<file path="config.mk">
export PLATFORM = asap7
export DESIGN_NAME = step_layer_sequencer
export DESIGN_NICKNAME = d
export VERILOG_FILES = /design/src/rtl/nsp_pkg.sv /design/src/rtl/act_skid_buf.sv /design/src/rtl/step_layer_sequencer.sv
export SDC_FILE = /design/constraint.sdc
export NUM_CORES = 1
export LEC_CHECK = 0
export BUFFER_PORTS_ARGS = -buffer_cell BUFx2_ASAP7_75t_R
export CORE_UTILIZATION = 56
export CORNER = TC
export CTS_CLUSTER_DIAMETER = 20
export DETAILED_ROUTE_END_ITERATION = 8
export PLACE_DENSITY = 0.92
export SLEW_MARGIN = 10
export SYNTH_ARGS = -nofsm -noshare
export SYNTH_HDL_FRONTEND = slang
export SYNTH_SLANG_ARGS = --single-unit
</file>
<file path="constraint.sdc">
# times in ps, capacitances in fF
create_clock -name i_clk -period 320 [get_ports i_clk]
set_input_delay 32 -clock i_clk [delete_from_list [all_inputs] [get_ports i_clk]]
set_output_delay 32 -clock i_clk [all_outputs]
set_load 0.5 [all_outputs]
</file>
<file path="src/rtl/nsp_pkg.sv">
// Shared constants, state encoding and the fp16 step helper for the layer sequencer.
package nsp_pkg;

    localparam logic [15:0] FP16_ONE  = 16'h3C00;
    localparam logic [15:0] FP16_ZERO = 16'h0000;

    localparam logic [1:0] IDLE  = 2'd0;
    localparam logic [1:0] RUN   = 2'd1;
    localparam logic [1:0] DRAIN = 2'd2;
    localparam logic [1:0] FIN   = 2'd3;

    typedef enum logic [1:0] {
        S_IDLE  = IDLE,
        S_RUN   = RUN,
        S_DRAIN = DRAIN,
        S_FIN   = FIN
    } state_t;

    // Only the sign decides; NaN and Inf simply follow their sign bit.
    function automatic logic [15:0] fp16_step(input logic [15:0] value);
        return value[15] ? FP16_ZERO : FP16_ONE;
    endfunction

endpackage

</file>
<file path="src/rtl/act_skid_buf.sv">
// Two-entry FIFO of {address, stepped value} between the read return and the activation write port.
module act_skid_buf #(
    parameter int ADDR_W = 8
) (
    input  logic              i_clk,
    input  logic              i_rst,
    input  logic              i_push,
    input  logic [ADDR_W-1:0] i_push_addr,
    input  logic [15:0]       i_push_data,
    input  logic              i_pop,
    output logic              o_full,
    output logic              o_empty,
    output logic [1:0]        o_count,
    output logic [ADDR_W-1:0] o_head_addr,
    output logic [15:0]       o_head_data
);

    logic [ADDR_W-1:0] r_addr [2];
    logic [15:0]       r_data [2];
    logic              r_wptr;
    logic              r_rptr;
    logic [1:0]        r_count;
    logic              w_do_push;
    logic              w_do_pop;

    // A push into a full buffer is still honoured when the head leaves in the same cycle.
    assign w_do_pop  = i_pop && (r_count != 2'd0);
    assign w_do_push = i_push && ((r_count != 2'd2) || w_do_pop);

    always_ff @(posedge i_clk) begin
        if (i_rst) begin
            r_addr[0] <= '0;
            r_addr[1] <= '0;
            r_data[0] <= '0;
            r_data[1] <= '0;
            r_wptr    <= 1'b0;
            r_rptr    <= 1'b0;
            r_count   <= 2'd0;
        end else begin
            if (w_do_push) begin
                r_addr[r_wptr] <= i_push_addr;
                r_data[r_wptr] <= i_push_data;
                r_wptr         <= ~r_wptr;
            end
            if (w_do_pop) begin
                r_rptr <= ~r_rptr;
            end
            r_count <= r_count + {1'b0, w_do_push} - {1'b0, w_do_pop};
        end
    end

    assign o_full      = (r_count == 2'd2);
    assign o_empty     = (r_count == 2'd0);
    assign o_count     = r_count;
    assign o_head_addr = r_addr[r_rptr];
    assign o_head_data = r_data[r_rptr];

endmodule

</file>
<file path="src/rtl/step_layer_sequencer.sv">
// Walks one layer of fp16 pre-activations, applies the step function and streams results out.
// Optional FIRE_COUNT_EN adds o_fire_count, the number of 1.0 results written in the current layer.
module step_layer_sequencer #(
    parameter int ADDR_W = 8
) (
    input  logic              i_clk,
    input  logic              i_rst,
    input  logic              i_start,
    input  logic [ADDR_W-1:0] i_num_neurons,
    output logic              o_busy,
    output logic              o_done,
    output logic              o_rd_en,
    output logic [ADDR_W-1:0] o_rd_addr,
    input  logic [15:0]       i_rd_data,
    output logic              o_wr_en,
    input  logic              i_wr_ready,
    output logic [ADDR_W-1:0] o_wr_addr,
    output logic [15:0]       o_wr_data
`ifdef FIRE_COUNT_EN
    ,
    output logic [ADDR_W-1:0] o_fire_count
`endif
);

    import nsp_pkg::*;

    state_t            r_state;
    logic [ADDR_W-1:0] r_num;
    logic [ADDR_W-1:0] r_rd_addr;
    logic [ADDR_W-1:0] r_ret_addr;
    logic              r_inflight;
    logic              r_busy;
    logic              r_done;

    logic              w_full;
    logic              w_empty;
    logic [1:0]        w_count;
    logic [ADDR_W-1:0] w_head_addr;
    logic [15:0]       w_head_data;
    logic [15:0]       w_step_data;
    logic              w_pop;
    logic [2:0]        w_credit;
    logic              w_rd_en;
    logic              w_last_rd;
    logic              w_last_wr;

    assign w_step_data = fp16_step(i_rd_data);
    assign w_pop       = !w_empty && i_wr_ready;

    // Discounting this cycle's pop is what lets a 2-entry buffer sustain one neuron per cycle.
    assign w_credit  = {2'b00, r_inflight} + {1'b0, w_count} - {2'b00, w_pop};
    assign w_rd_en   = (r_state == S_RUN) && (w_credit < 3'd2) && !(w_full && !w_pop);
    assign w_last_rd = w_rd_en && (r_rd_addr == r_num - ADDR_W'(1));
    assign w_last_wr = w_pop && (w_head_addr == r_num - ADDR_W'(1));

    act_skid_buf #(.ADDR_W(ADDR_W)) u_skid (
        .i_clk       (i_clk),
        .i_rst       (i_rst),
        .i_push      (r_inflight),
        .i_push_addr (r_ret_addr),
        .i_push_data (w_step_data),
        .i_pop       (w_pop),
        .o_full      (w_full),
        .o_empty     (w_empty),
        .o_count     (w_count),
        .o_head_addr (w_head_addr),
        .o_head_data (w_head_data)
    );

    always_ff @(posedge i_clk) begin
        if (i_rst) begin
            r_state    <= S_IDLE;
            r_num      <= '0;
            r_rd_addr  <= '0;
            r_ret_addr <= '0;
            r_inflight <= 1'b0;
            r_busy     <= 1'b0;
            r_done     <= 1'b0;
        end else begin
            r_inflight <= w_rd_en;
            r_done     <= 1'b0;
            if (w_rd_en) begin
                r_ret_addr <= r_rd_addr;
                r_rd_addr  <= r_rd_addr + ADDR_W'(1);
            end
            case (r_state)
                S_IDLE: begin
                    if (i_start) begin
                        r_num     <= i_num_neurons;
                        r_rd_addr <= '0;
                        r_busy    <= 1'b1;
                        if (i_num_neurons == '0) begin
                            r_state <= S_FIN;
                            r_done  <= 1'b1;
                        end else begin
                            r_state <= S_RUN;
                        end
                    end
                end
                S_RUN: begin
                    if (w_last_rd) begin
                        r_state <= S_DRAIN;
                    end
                end
                S_DRAIN: begin
                    if (w_last_wr) begin
                        r_state <= S_FIN;
                        r_done  <= 1'b1;
                    end
                end
                S_FIN: begin
                    r_state <= S_IDLE;
                    r_busy  <= 1'b0;
                end
                default: r_state <= S_IDLE;
            endcase
        end
    end

`ifdef FIRE_COUNT_EN
    logic [ADDR_W-1:0] r_fire_count;

    always_ff @(posedge i_clk) begin
        if (i_rst) begin
            r_fire_count <= '0;
        end else if ((r_state == S_IDLE) && i_start) begin
            r_fire_count <= '0;
        end else if (w_pop && (w_head_data == FP16_ONE)) begin
            r_fire_count <= r_fire_count + ADDR_W'(1);
        end
    end

    assign o_fire_count = r_fire_count;
`endif

    assign o_busy    = r_busy;
    assign o_done    = r_done;
    assign o_rd_en   = w_rd_en;
    assign o_rd_addr = r_rd_addr;
    assign o_wr_en   = !w_empty;
    assign o_wr_addr = w_head_addr;
    assign o_wr_data = w_head_data;

endmodule

</file>
==> results.py, run 1 <==
metrics = {
    "pwr": {
        "p_clk_share_pct": 27.7,
        "power_mw": 0.422,
        "p_switching_mw": 0.119,
        "p_leak_nw": 40.1,
        "pwr-share-seq_pct": 49.5,
        "internal-power_mw": 0.303,
        "max-vdd-ir-drop_v": 0.00344,
        "combPwrFrac_pct": 22.8,
        "switching_share_pct": 28.2,
        "powerDensity_nw_per_um2": 9190,
    },
    "global_route": {
        "grtUsageTotal_pct": 8.29,
        "grt_pass1_vias": 2650,
        "grt_pass1_wl_mm": 1.18,
        "grt-ovfl-total": 0,
        "grt_max_degree": 28,
    },
    "synthesis": {
        "avgSynthCellArea_um2": 0.132,
        "ys_warn_count": 1,
        "synth_area_leaders": "DFFHQNx1 (38%), OAI22x1 (6.5%), XNOR2x2 (6.4%)",
        "synth_cell_type_count": 32,
        "synth_largest_area_cell": "DFFHQNx1",
        "syn_inst": 305,
        "synth_top_area_share_pct": 37.5,
        "seq_area_frac_synth_pct": 37.5,
        "synth_seq_cells": 52,
        "synth_area_um2": 40.4,
    },
    "cts": {
        "cts_max_level": 2,
        "cts_root_buf": "BUFx2",
        "cts_buffers": 5,
        "clk_pin_slew_ps": 50,
        "clockBufferDepth": 2,
        "clk_latency_ps": 60,
        "cts_tree": "done",
        "clock-sinks": 52,
    },
    "timing": {
        "worst_slack_ps": 10.3,
        "max-slew-margin-rel_pct": 57.2,
        "holdWs_ps": 6.79,
        "worstMarginPinSlew_ps": 137,
        "final.setup_skew_ps": 6.78,
        "fin_crit_sh_pct": 96.8,
        "finalSetupViolations": 0,
        "final-hold-violation-count": 0,
        "finalSetupTns_ps": 0,
        "period_minus_slack_ps": 310,
        "rsz0062_at_grt": "no",
        "fmax_ghz": 3.23,
        "report.final.slew_viol_count": 0,
    },
    "layout": {
        "area_growth_pct": 13.8,
        "drive_gt1_share_pct": 41.8,
        "fin_nets": 381,
        "final_common_cell": "BUFx2",
        "most-common-layout-cells": "BUFx2 (53), DFFHQNx1 (52), AND2x2 (25)",
        "fillers": 345,
        "diodes": 0,
    },
    "placed_design": {
        "dp_hpwl_um": 552,
        "preCtsSetupSlack_ps": 13.8,
        "gp_congestion": 0.544,
        "port_buffers": 36,
    },
    "floorplanning": {
        "die_y_um": 10.5,
        "fp-row-count": 31,
        "io_pins": 64,
        "die_w_um": 10.5,
        "start_util_pct": 57.3,
        "die_area_um2": 110,
        "fp.coreArea_um2": 70.5,
    },
    "status": {
        "status": "finished, final reports clean",
    },
    "setup_path": {
        "crit_path_max_fanout": 8,
        "reg2reg_depth": 7,
        "arrival_ps": 357,
        "crit_required_ps": 367,
        "worst-setup-path-type": "register to register",
        "cp-end-kind": "register",
        "worst_setup_path_start_kind": "register",
    },
    "route": {
        "drtIter0Drc": 53,
        "wl_m3_um": 378,
        "postRouteAntennaNets": 0,
        "drt_wl_total_um": 729,
        "vias": 2816,
        "detail_route.first_pass.iterations": 4,
        "wl_m2_um": 260,
        "drc": 0,
        "wl_m4_um": 63,
        "wl_per_cell_um": 1.75,
        "viasPerCell": 6.77,
    },
    "flow_run": {
        "maxCapViolCount": 0,
    },
    "worst_hold_path": {
        "hold_depth": 4,
        "hold_class": "primary input to register",
    },
}
[worst paths after layout]
| kind | from | to | slack [ps] |
|---|---|---|---|
| worst max-delay path | register | r_state[0]$_SDFFE_PP0P_ | 10 |
| worst min-delay path | i_rd_data[15] | u_skid.r_data[0][12]$_DFFE_PP_ | 7 |
| worst max register to register | register | r_state[0]$_SDFFE_PP0P_ | 10 |
| worst min register to register | u_skid.r_data[0][12]$_DFFE_PP_ | u_skid.r_data[0][12]$_DFFE_PP_ | 51 |
[kinds of logic after synthesis]
group           synth area share, %
compound gates                 22.0
xor+xnor                       8.38
buf+inv                        9.57
flops                          37.5
other cells                   0.108
simple gates                   22.4
[repair_timing]
item                                    CTS  global route
endpoints found under the setup margin    1             2
gates resized for setup                   0             2
gates cloned                              0             0
hold buffers                             12             0
endpoints found under the hold margin    12             0
setup buffers                             1             2
[per-stage QoR]
| step | cell area (um^2) | util, % | instances |
|---|---|---|---|
| after global routing | 45.9 | 65.2 | 416 |
| after CTS | 45.7 | 64.8 | 414 |
| after detailed placement | 43.8 | 62.1 | 393 |
| after global placement | 43.8 | 62.1 | 393 |
| after floorplan | 40.9 | - | 316 |
| final | 45.9 | 65.2 | 416 |
[state kept, by name (all words and copies together) (netlist names), 2 cells and up, named ones only]
name	count
r_state	2
r_ret_addr	8
r_num	8
u_skid.o_count	2
u_skid.r_data	2
o_rd_addr	8
u_skid.r_addr	16
[cells in the mapped netlist]
cell type / number
NAND3x1: 3
OR4x1: 8
BUFx3: 1
AND2x2: 25
DFFHQNx1: 52
BUFx6f: 2
NAND2x1: 21
AO21x1: 14
AO22x1: 1
OR5x1: 1
OAI22x1: 18
XOR2x2: 4
OA21x2: 8
XNOR2x1: 1
INVx1: 24
AOI21x1: 7
NOR2x1: 9
AND3x1: 11
OAI21x1: 5
AND4x1: 4
TIELOx1: 1
INVx2: 1
AND5x2: 1
BUFx4f: 1
AOI211x1: 2
OR3x1: 11
OR2x2: 1
AND5x1: 1
AO32x1: 2
BUFx2: 31
OA211x2: 18
XNOR2x2: 16
[critical path, cell delays in order (launching register included)]
cell and delay (ps):
DFFHQNx1 85, AND2x2 33, AO21x1 28, XNOR2x2 35
AND4x1 32, OR3x1 16, AND5x1 46, AO21x1 20
[routing by layer]
layer  GRT usage, %  up-vias  part of all wire, %
M3             17.3      165                   52
M6                0        0                    0
M2             17.5     1504                   36
M1                -     1111                    -
M4             2.35       36                  8.6
M5             3.10        0                  3.7
M7                0        -                    0
[area by class of cell]
cell class,instances,area [um^2],share of cell area [%]
tie,12,0.525,1.14
sequential,52,15.2,33.0
inverter,25,1.12,2.44
multi-input combinational,192,21.3,46.4
tap,62,1.81,3.94
clock buffer,6,0.802,1.75
clock inverter,2,0.190,0.413
timing repair buffer,65,5.02,10.9
[power groups by stage]
stage / Combinational, mW / Clock (mW) / Sequential [mW]
CTS: 0.0947 / 0.117 / 0.209
global route: 0.100 / 0.123 / 0.210
floorplan: 0.0804 / 0 / 0.216
detailed placement: 0.0912 / 0 / 0.218
global placement: 0.0896 / 0 / 0.218
finish: 0.0963 / 0.117 / 0.209
Note: power is estimated with default switching activity, not from simulation.
==> run 2, diff against run 1 <==
HOLD_SLACK_MARGIN = 15.0   (was default)
SKIP_LAST_GASP = 1   (was default)
==> run 2 against run 1 <==
  * Fmax decreased by 0.18%
  * Critical path depth unchanged
  * Total power increased by 0.67%
  * Critical endpoint unchanged
  * Clock power about the same
  * Critical path type unchanged
  * Global-route usage increased by 0.33 points
  * Flip-flop and latch count unchanged
  * Combinational power increased by 2.7%
  * First-iteration DRC count decreased by 5.7%
  * Hold slack improved by 12 ps
==> results.py, run 2 (synthesis gave the netlist of run 1 again) <==
metrics = {
    "status": {
        "status": "finished, final reports clean",
    },
    "setup_path": {
        "worst_setup_path_start_kind": "register",
        "cpMostUsedCell": "AO21x1",
        "crit_required_ps": 367,
        "critPathBufInv": 0,
        "reg2reg_depth": 7,
        "r2r-end": "r_state[0]$_SDFFE_PP0P_",
        "arrival_ps": 357,
        "r2r_setup_slack_ps": 10,
        "crit_family": "simple AND/OR/NAND/NOR gates",
        "worst-setup-path-type": "register to register",
        "crit_chain": "AND2x2, AO21x1, XNOR2x2, AND4x1, OR3x1, AND5x1, AO21x1",
        "crit_slowest_cell": "DFFHQNx1",
        "crit_path_max_fanout": 8,
        "slowest_delay_ps": 86,
        "cp-end-kind": "register",
    },
    "floorplanning": {
        "die_area_um2": 110,
        "die_w_um": 10.5,
        "start_util_pct": 57.3,
        "die_y_um": 10.5,
        "fp.coreArea_um2": 70.5,
        "fp-row-count": 31,
        "io_pins": 64,
    },
    "timing": {
        "period_minus_slack_ps": 310,
        "rsz0062_at_grt": "no",
        "fin_crit_sh_pct": 96.9,
        "max-slew-margin-rel_pct": 57.0,
        "fmax_ghz": 3.22,
        "report.final.slew_viol_count": 0,
        "worstMarginPinSlew_ps": 137,
        "finalSetupViolations": 0,
        "finalSetupTns_ps": 0,
        "final.setup_skew_ps": 7.14,
        "final-hold-violation-count": 0,
    },
    "layout": {
        "area_growth_pct": 16.1,
        "register_area_um2": 15.2,
        "drive_gt1_share_pct": 43.9,
        "diodes": 0,
        "most-common-layout-cells": "BUFx2 (66), DFFHQNx1 (52), AND2x2 (25)",
        "fin_util_pct": 66.5,
        "final_common_cell": "BUFx2",
        "largest_reg_flops": 16,
        "regMostFlops": "u_skid.r_addr",
        "fin_cells": 429,
        "multi_input_area_um2": 21.3,
        "fin_nets": 394,
        "fillers": 341,
    },
    "route": {
        "drtIter0Drc": 50,
        "vias": 2897,
        "drt_wl_total_um": 758,
        "wl_per_cell_um": 1.77,
        "postRouteAntennaNets": 0,
        "drc": 0,
        "viasPerCell": 6.75,
        "detail_route.first_pass.iterations": 4,
    },
    "pwr": {
        "power_mw": 0.425,
        "max-vdd-ir-drop_v": 0.00344,
        "p_leak_nw": 41.1,
        "powerDensity_nw_per_um2": 9070,
    },
    "global_route": {
        "grtUsageTotal_pct": 8.62,
        "grt_pass1_vias": 2723,
        "grt_max_degree": 28,
        "grt_pass1_wl_mm": 1.22,
        "grt-ovfl-total": 0,
    },
    "flow_run": {
        "maxCapViolCount": 0,
    },
    "placed_design": {
        "port_buffers": 36,
        "gp_congestion": 0.544,
        "dp_cells": 393,
        "dp_hpwl_um": 552,
    },
    "cts": {
        "cts_tree": "done",
        "cts_max_level": 2,
        "cts_root_buf": "BUFx2",
        "clockBufferDepth": 2,
        "clk_pin_slew_ps": 51,
        "clock-sinks": 52,
        "clk_latency_ps": 60,
        "cts_buffers": 5,
    },
    "worst_hold_path": {
        "min_to": "u_skid.o_count[1]$_SDFF_PP0_",
        "hold_depth": 4,
        "hold_class": "primary input to register",
        "min_from": "i_wr_ready",
    },
}
## run 2: changes by cell type in the layout (fill, tap and decap cells not counted)
cell,before,now
BUFx2,53,66
## run 2: how the worst max path moves through the flow
stage / to / start / cells after the start
floorplan: r_state[0]$_SDFFE_PP0P_ / r_num[3]$_SDFFE_PP0P_ / 7
global placement: o_rd_addr[7]$_SDFF_PP0_ / u_skid.o_count[0]$_SDFF_PP0_ / 7
detailed placement: o_rd_addr[7]$_SDFF_PP0_ / u_skid.o_count[0]$_SDFF_PP0_ / 7
CTS: o_rd_en / u_skid.o_count[0]$_SDFF_PP0_ / 6
global route: o_rd_en / u_skid.o_count[0]$_SDFF_PP0_ / 6
finish: r_state[0]$_SDFFE_PP0P_ / register / 7
## run 2: final cells by class
cell class              instances  share of cell area, %
repair buffers                 78                   12.7
clock buffers                   6                   1.71
inverters                      25                   2.39
clock inverters                 2                  0.404
tie cells                      12                   1.12
flip-flops and latches         52                   32.3
multi-input cells             192                   45.5
well taps                      62                   3.86
## run 2: timing repair
action | CTS | global route
hold endpoints to repair | 13 | 0
setup endpoints to repair | 1 | 2
resized for setup | 0 | 2
setup buffers | 1 | 2
hold buffers | 25 | 0
## run 2: metrics by stage
step                hold WS, ps  worst slack [ps]  cell area (um^2)
detailed placement         48.7              13.8              43.8
finish                     18.8              9.78              46.9
floorplan                  27.9              19.9              40.9
global placement           48.7              18.0              43.8
CTS                        16.9             0.427              46.7
global route               18.8              3.20              46.9
## run 2: report_power, final
part	internal [mW]	leakage [nW]	switching, mW
registers	0.200	11.5	0.00882
logic	0.0543	28.3	0.0445
clock network	0.0507	1.29	0.0666
## run 2: routing by layer
layer / wire, um / up-vias / global-route usage, %
M2: 261 / 1559 / 17.8
M4: 69 / 36 / 2.57
M1: - / 1137 / -
M6: 0 / 0 / 0
M3: 400 / 165 / 18.3
M7: 0 / - / 0
M5: 27 / 0 / 3.14
## run 2: worst register-to-register path: cells and delay by family, from the launching register on
| kind | cells | stage delay [ps] |
|---|---|---|
| DFF | 1 | 86 |
| AOI/OAI and AO/OA | 2 | 49 |
| and+or+nand+nor | 4 | 128 |
| xor gates and xnor gates | 1 | 36 |
==> run 3, diff against run 2 <==
GPL_ROUTABILITY_DRIVEN = 0   (was default)
GPL_TIMING_DRIVEN = 0   (was default)
==> run 3 against run 2 <==
  * Clock power down 33%
  * Final cell count up 4.4%
  * Total power decreased by 8.2%
  * Fmax shrank 0.31%
  * Design area rose by 2.3%
  * Critical endpoint is now o_rd_addr[7]$_SDFF_PP0_
==> results.py, run 3 (synthesis gave the netlist of run 1 again) <==
metrics = {
    "cts": {
        "clk_latency_ps": 58,
        "clockBufferDepth": 2,
        "cts_max_level": 2,
        "clock-sinks": 52,
        "clk_pin_slew_ps": 45,
        "cts_root_buf": "BUFx2",
        "cts_buffers": 5,
        "cts_tree": "done",
    },
    "timing": {
        "final-hold-violation-count": 0,
        "rsz0062_at_grt": "yes",
        "fmax_ghz": 3.21,
        "period_minus_slack_ps": 311,
        "final.setup_skew_ps": 5.28,
        "finalSetupViolations": 0,
        "max-slew-margin-rel_pct": 74.7,
        "report.final.slew_viol_count": 0,
        "fin_crit_sh_pct": 97.2,
        "worstMarginPinSlew_ps": 81.1,
    },
    "floorplanning": {
        "fp-row-count": 31,
        "fp.coreArea_um2": 70.5,
        "die_y_um": 10.5,
        "die_area_um2": 110,
        "io_pins": 64,
        "die_w_um": 10.5,
        "start_util_pct": 57.3,
    },
    "setup_path": {
        "worst_setup_path_start_kind": "register",
        "crit_path_max_fanout": 8,
        "arrival_ps": 359,
        "worst-setup-path-type": "register to register",
        "reg2reg_depth": 8,
        "crit_required_ps": 368,
        "cp-end-kind": "register",
    },
    "route": {
        "drc": 0,
        "viasPerCell": 6.50,
        "drt_wl_total_um": 740,
        "detail_route.first_pass.iterations": 4,
        "wl_per_cell_um": 1.65,
        "postRouteAntennaNets": 0,
        "wl_m3_um": 383,
        "vias": 2912,
        "wl_m4_um": 61,
        "wl_m2_um": 265,
        "drtIter0Drc": 82,
    },
    "layout": {
        "fillers": 362,
        "fin_nets": 414,
        "largest_reg_flops": 16,
        "drive_gt1_share_pct": 47.2,
        "regMostFlops": "u_skid.r_addr",
        "diodes": 0,
        "area_growth_pct": 18.8,
        "fin_cells": 448,
        "most-common-layout-cells": "BUFx2 (95), DFFHQNx1 (50), AND2x2 (25)",
        "final_common_cell": "BUFx2",
    },
    "pwr": {
        "p_leak_nw": 42.9,
        "max-vdd-ir-drop_v": 0.00215,
        "powerDensity_nw_per_um2": 8130,
        "power_mw": 0.390,
    },
    "worst_hold_path": {
        "hold_class": "primary input to register",
        "hold_depth": 5,
    },
    "placed_design": {
        "port_buffers": 35,
        "dp_cells": 413,
        "dp_hpwl_um": 549,
    },
    "global_route": {
        "grt_pass1_wl_mm": 1.19,
        "grt_max_degree": 16,
        "grt_pass1_vias": 2627,
        "grtUsageTotal_pct": 8.37,
        "grt-ovfl-total": 0,
    },
    "flow_run": {
        "maxCapViolCount": 0,
    },
    "status": {
        "status": "finished, final reports clean",
    },
}
==> run 3: cell types whose count changed in the layout (fill, tap and decap cells not counted), sizes merged <==
cell | previous run | this run
BUF | 84 | 103
==> run 3: report_power, final <==
group	total, mW	switching, mW	internal, mW
sequential	0.208	0.00793	0.200
combinational	0.104	0.0459	0.0577
clock	0.0782	0.0595	0.0188
==> run 3: worst max-delay path, cell delays in order, from the launching register on <==
cell and delay (ps):
DFFHQNx1 60, BUFx4f 25, OA21x2 25, AOI21x1 9, OR3x1 33, OR4x1 50, OR5x1 60, XNOR2x1 15
AND2x2 22
==> run 3: path summary, 6_finish.rpt <==
check,start,to,slack (ps)
worst max-delay path,u_skid.o_count[0]$_SDFF_PP0_,o_rd_addr[7]$_SDFF_PP0_,9
worst min-delay path,i_rd_data[15],u_skid.r_data[1][12]$_DFFE_PP_,27
worst min register to register,u_skid.r_addr[0][7]$_SDFFCE_PN0P_,u_skid.r_addr[0][7]$_SDFFCE_PN0P_,51
worst max register to register,u_skid.o_count[0]$_SDFF_PP0_,o_rd_addr[7]$_SDFF_PP0_,9
==> run 3: final cells by class <==
type | instances | area, um^2 | share of cell area (%)
multi-input cells | 192 | 21.3 | 44.4
clock inverters | 2 | 0.146 | 0.304
inverters | 25 | 1.15 | 2.40
well taps | 62 | 1.81 | 3.77
flip-flops and latches | 52 | 15.2 | 31.7
plain buffers | 35 | 2.78 | 5.81
clock buffers | 5 | 0.365 | 0.760
tie cells | 12 | 0.525 | 1.09
repair buffers | 63 | 4.68 | 9.76
==> run 3: per-layer routing <==
metal / up-vias / global-route usage (%) / part of all wire (%)
M4: 34 / 2.50 / 8.2
M5: 0 / 3.52 / 3.9
M1: 1178 / - / -
M2: 1542 / 16.9 / 36
M3: 158 / 17.8 / 52
M6: 0 / 0 / 0
M7: - / 0 / 0
==> run 3: repair_timing <==
action	CTS	global route
hold buffers	22	4
endpoints found under the hold margin	14	4
pin swaps	0	2
endpoints found under the setup margin	1	4
setup buffers	0	2
gates resized for setup	1	6
==> run 3: per-stage QoR <==
stage                     setup TNS, ps  hold WS (ps)  utilization [%]  area [um^2]  worst slack (ps)
after detailed placement              0          49.2             64.1         45.2              7.22
after CTS                             0          15.2             67.2         47.4              1.49
after floorplan                       0          27.9                -         40.9              19.9
after global placement                0          48.8             64.1         45.2              7.69
after global routing              -1.01          25.1             68.0         48.0             -1.01
final                                 0          26.6             68.0         48.0              8.81
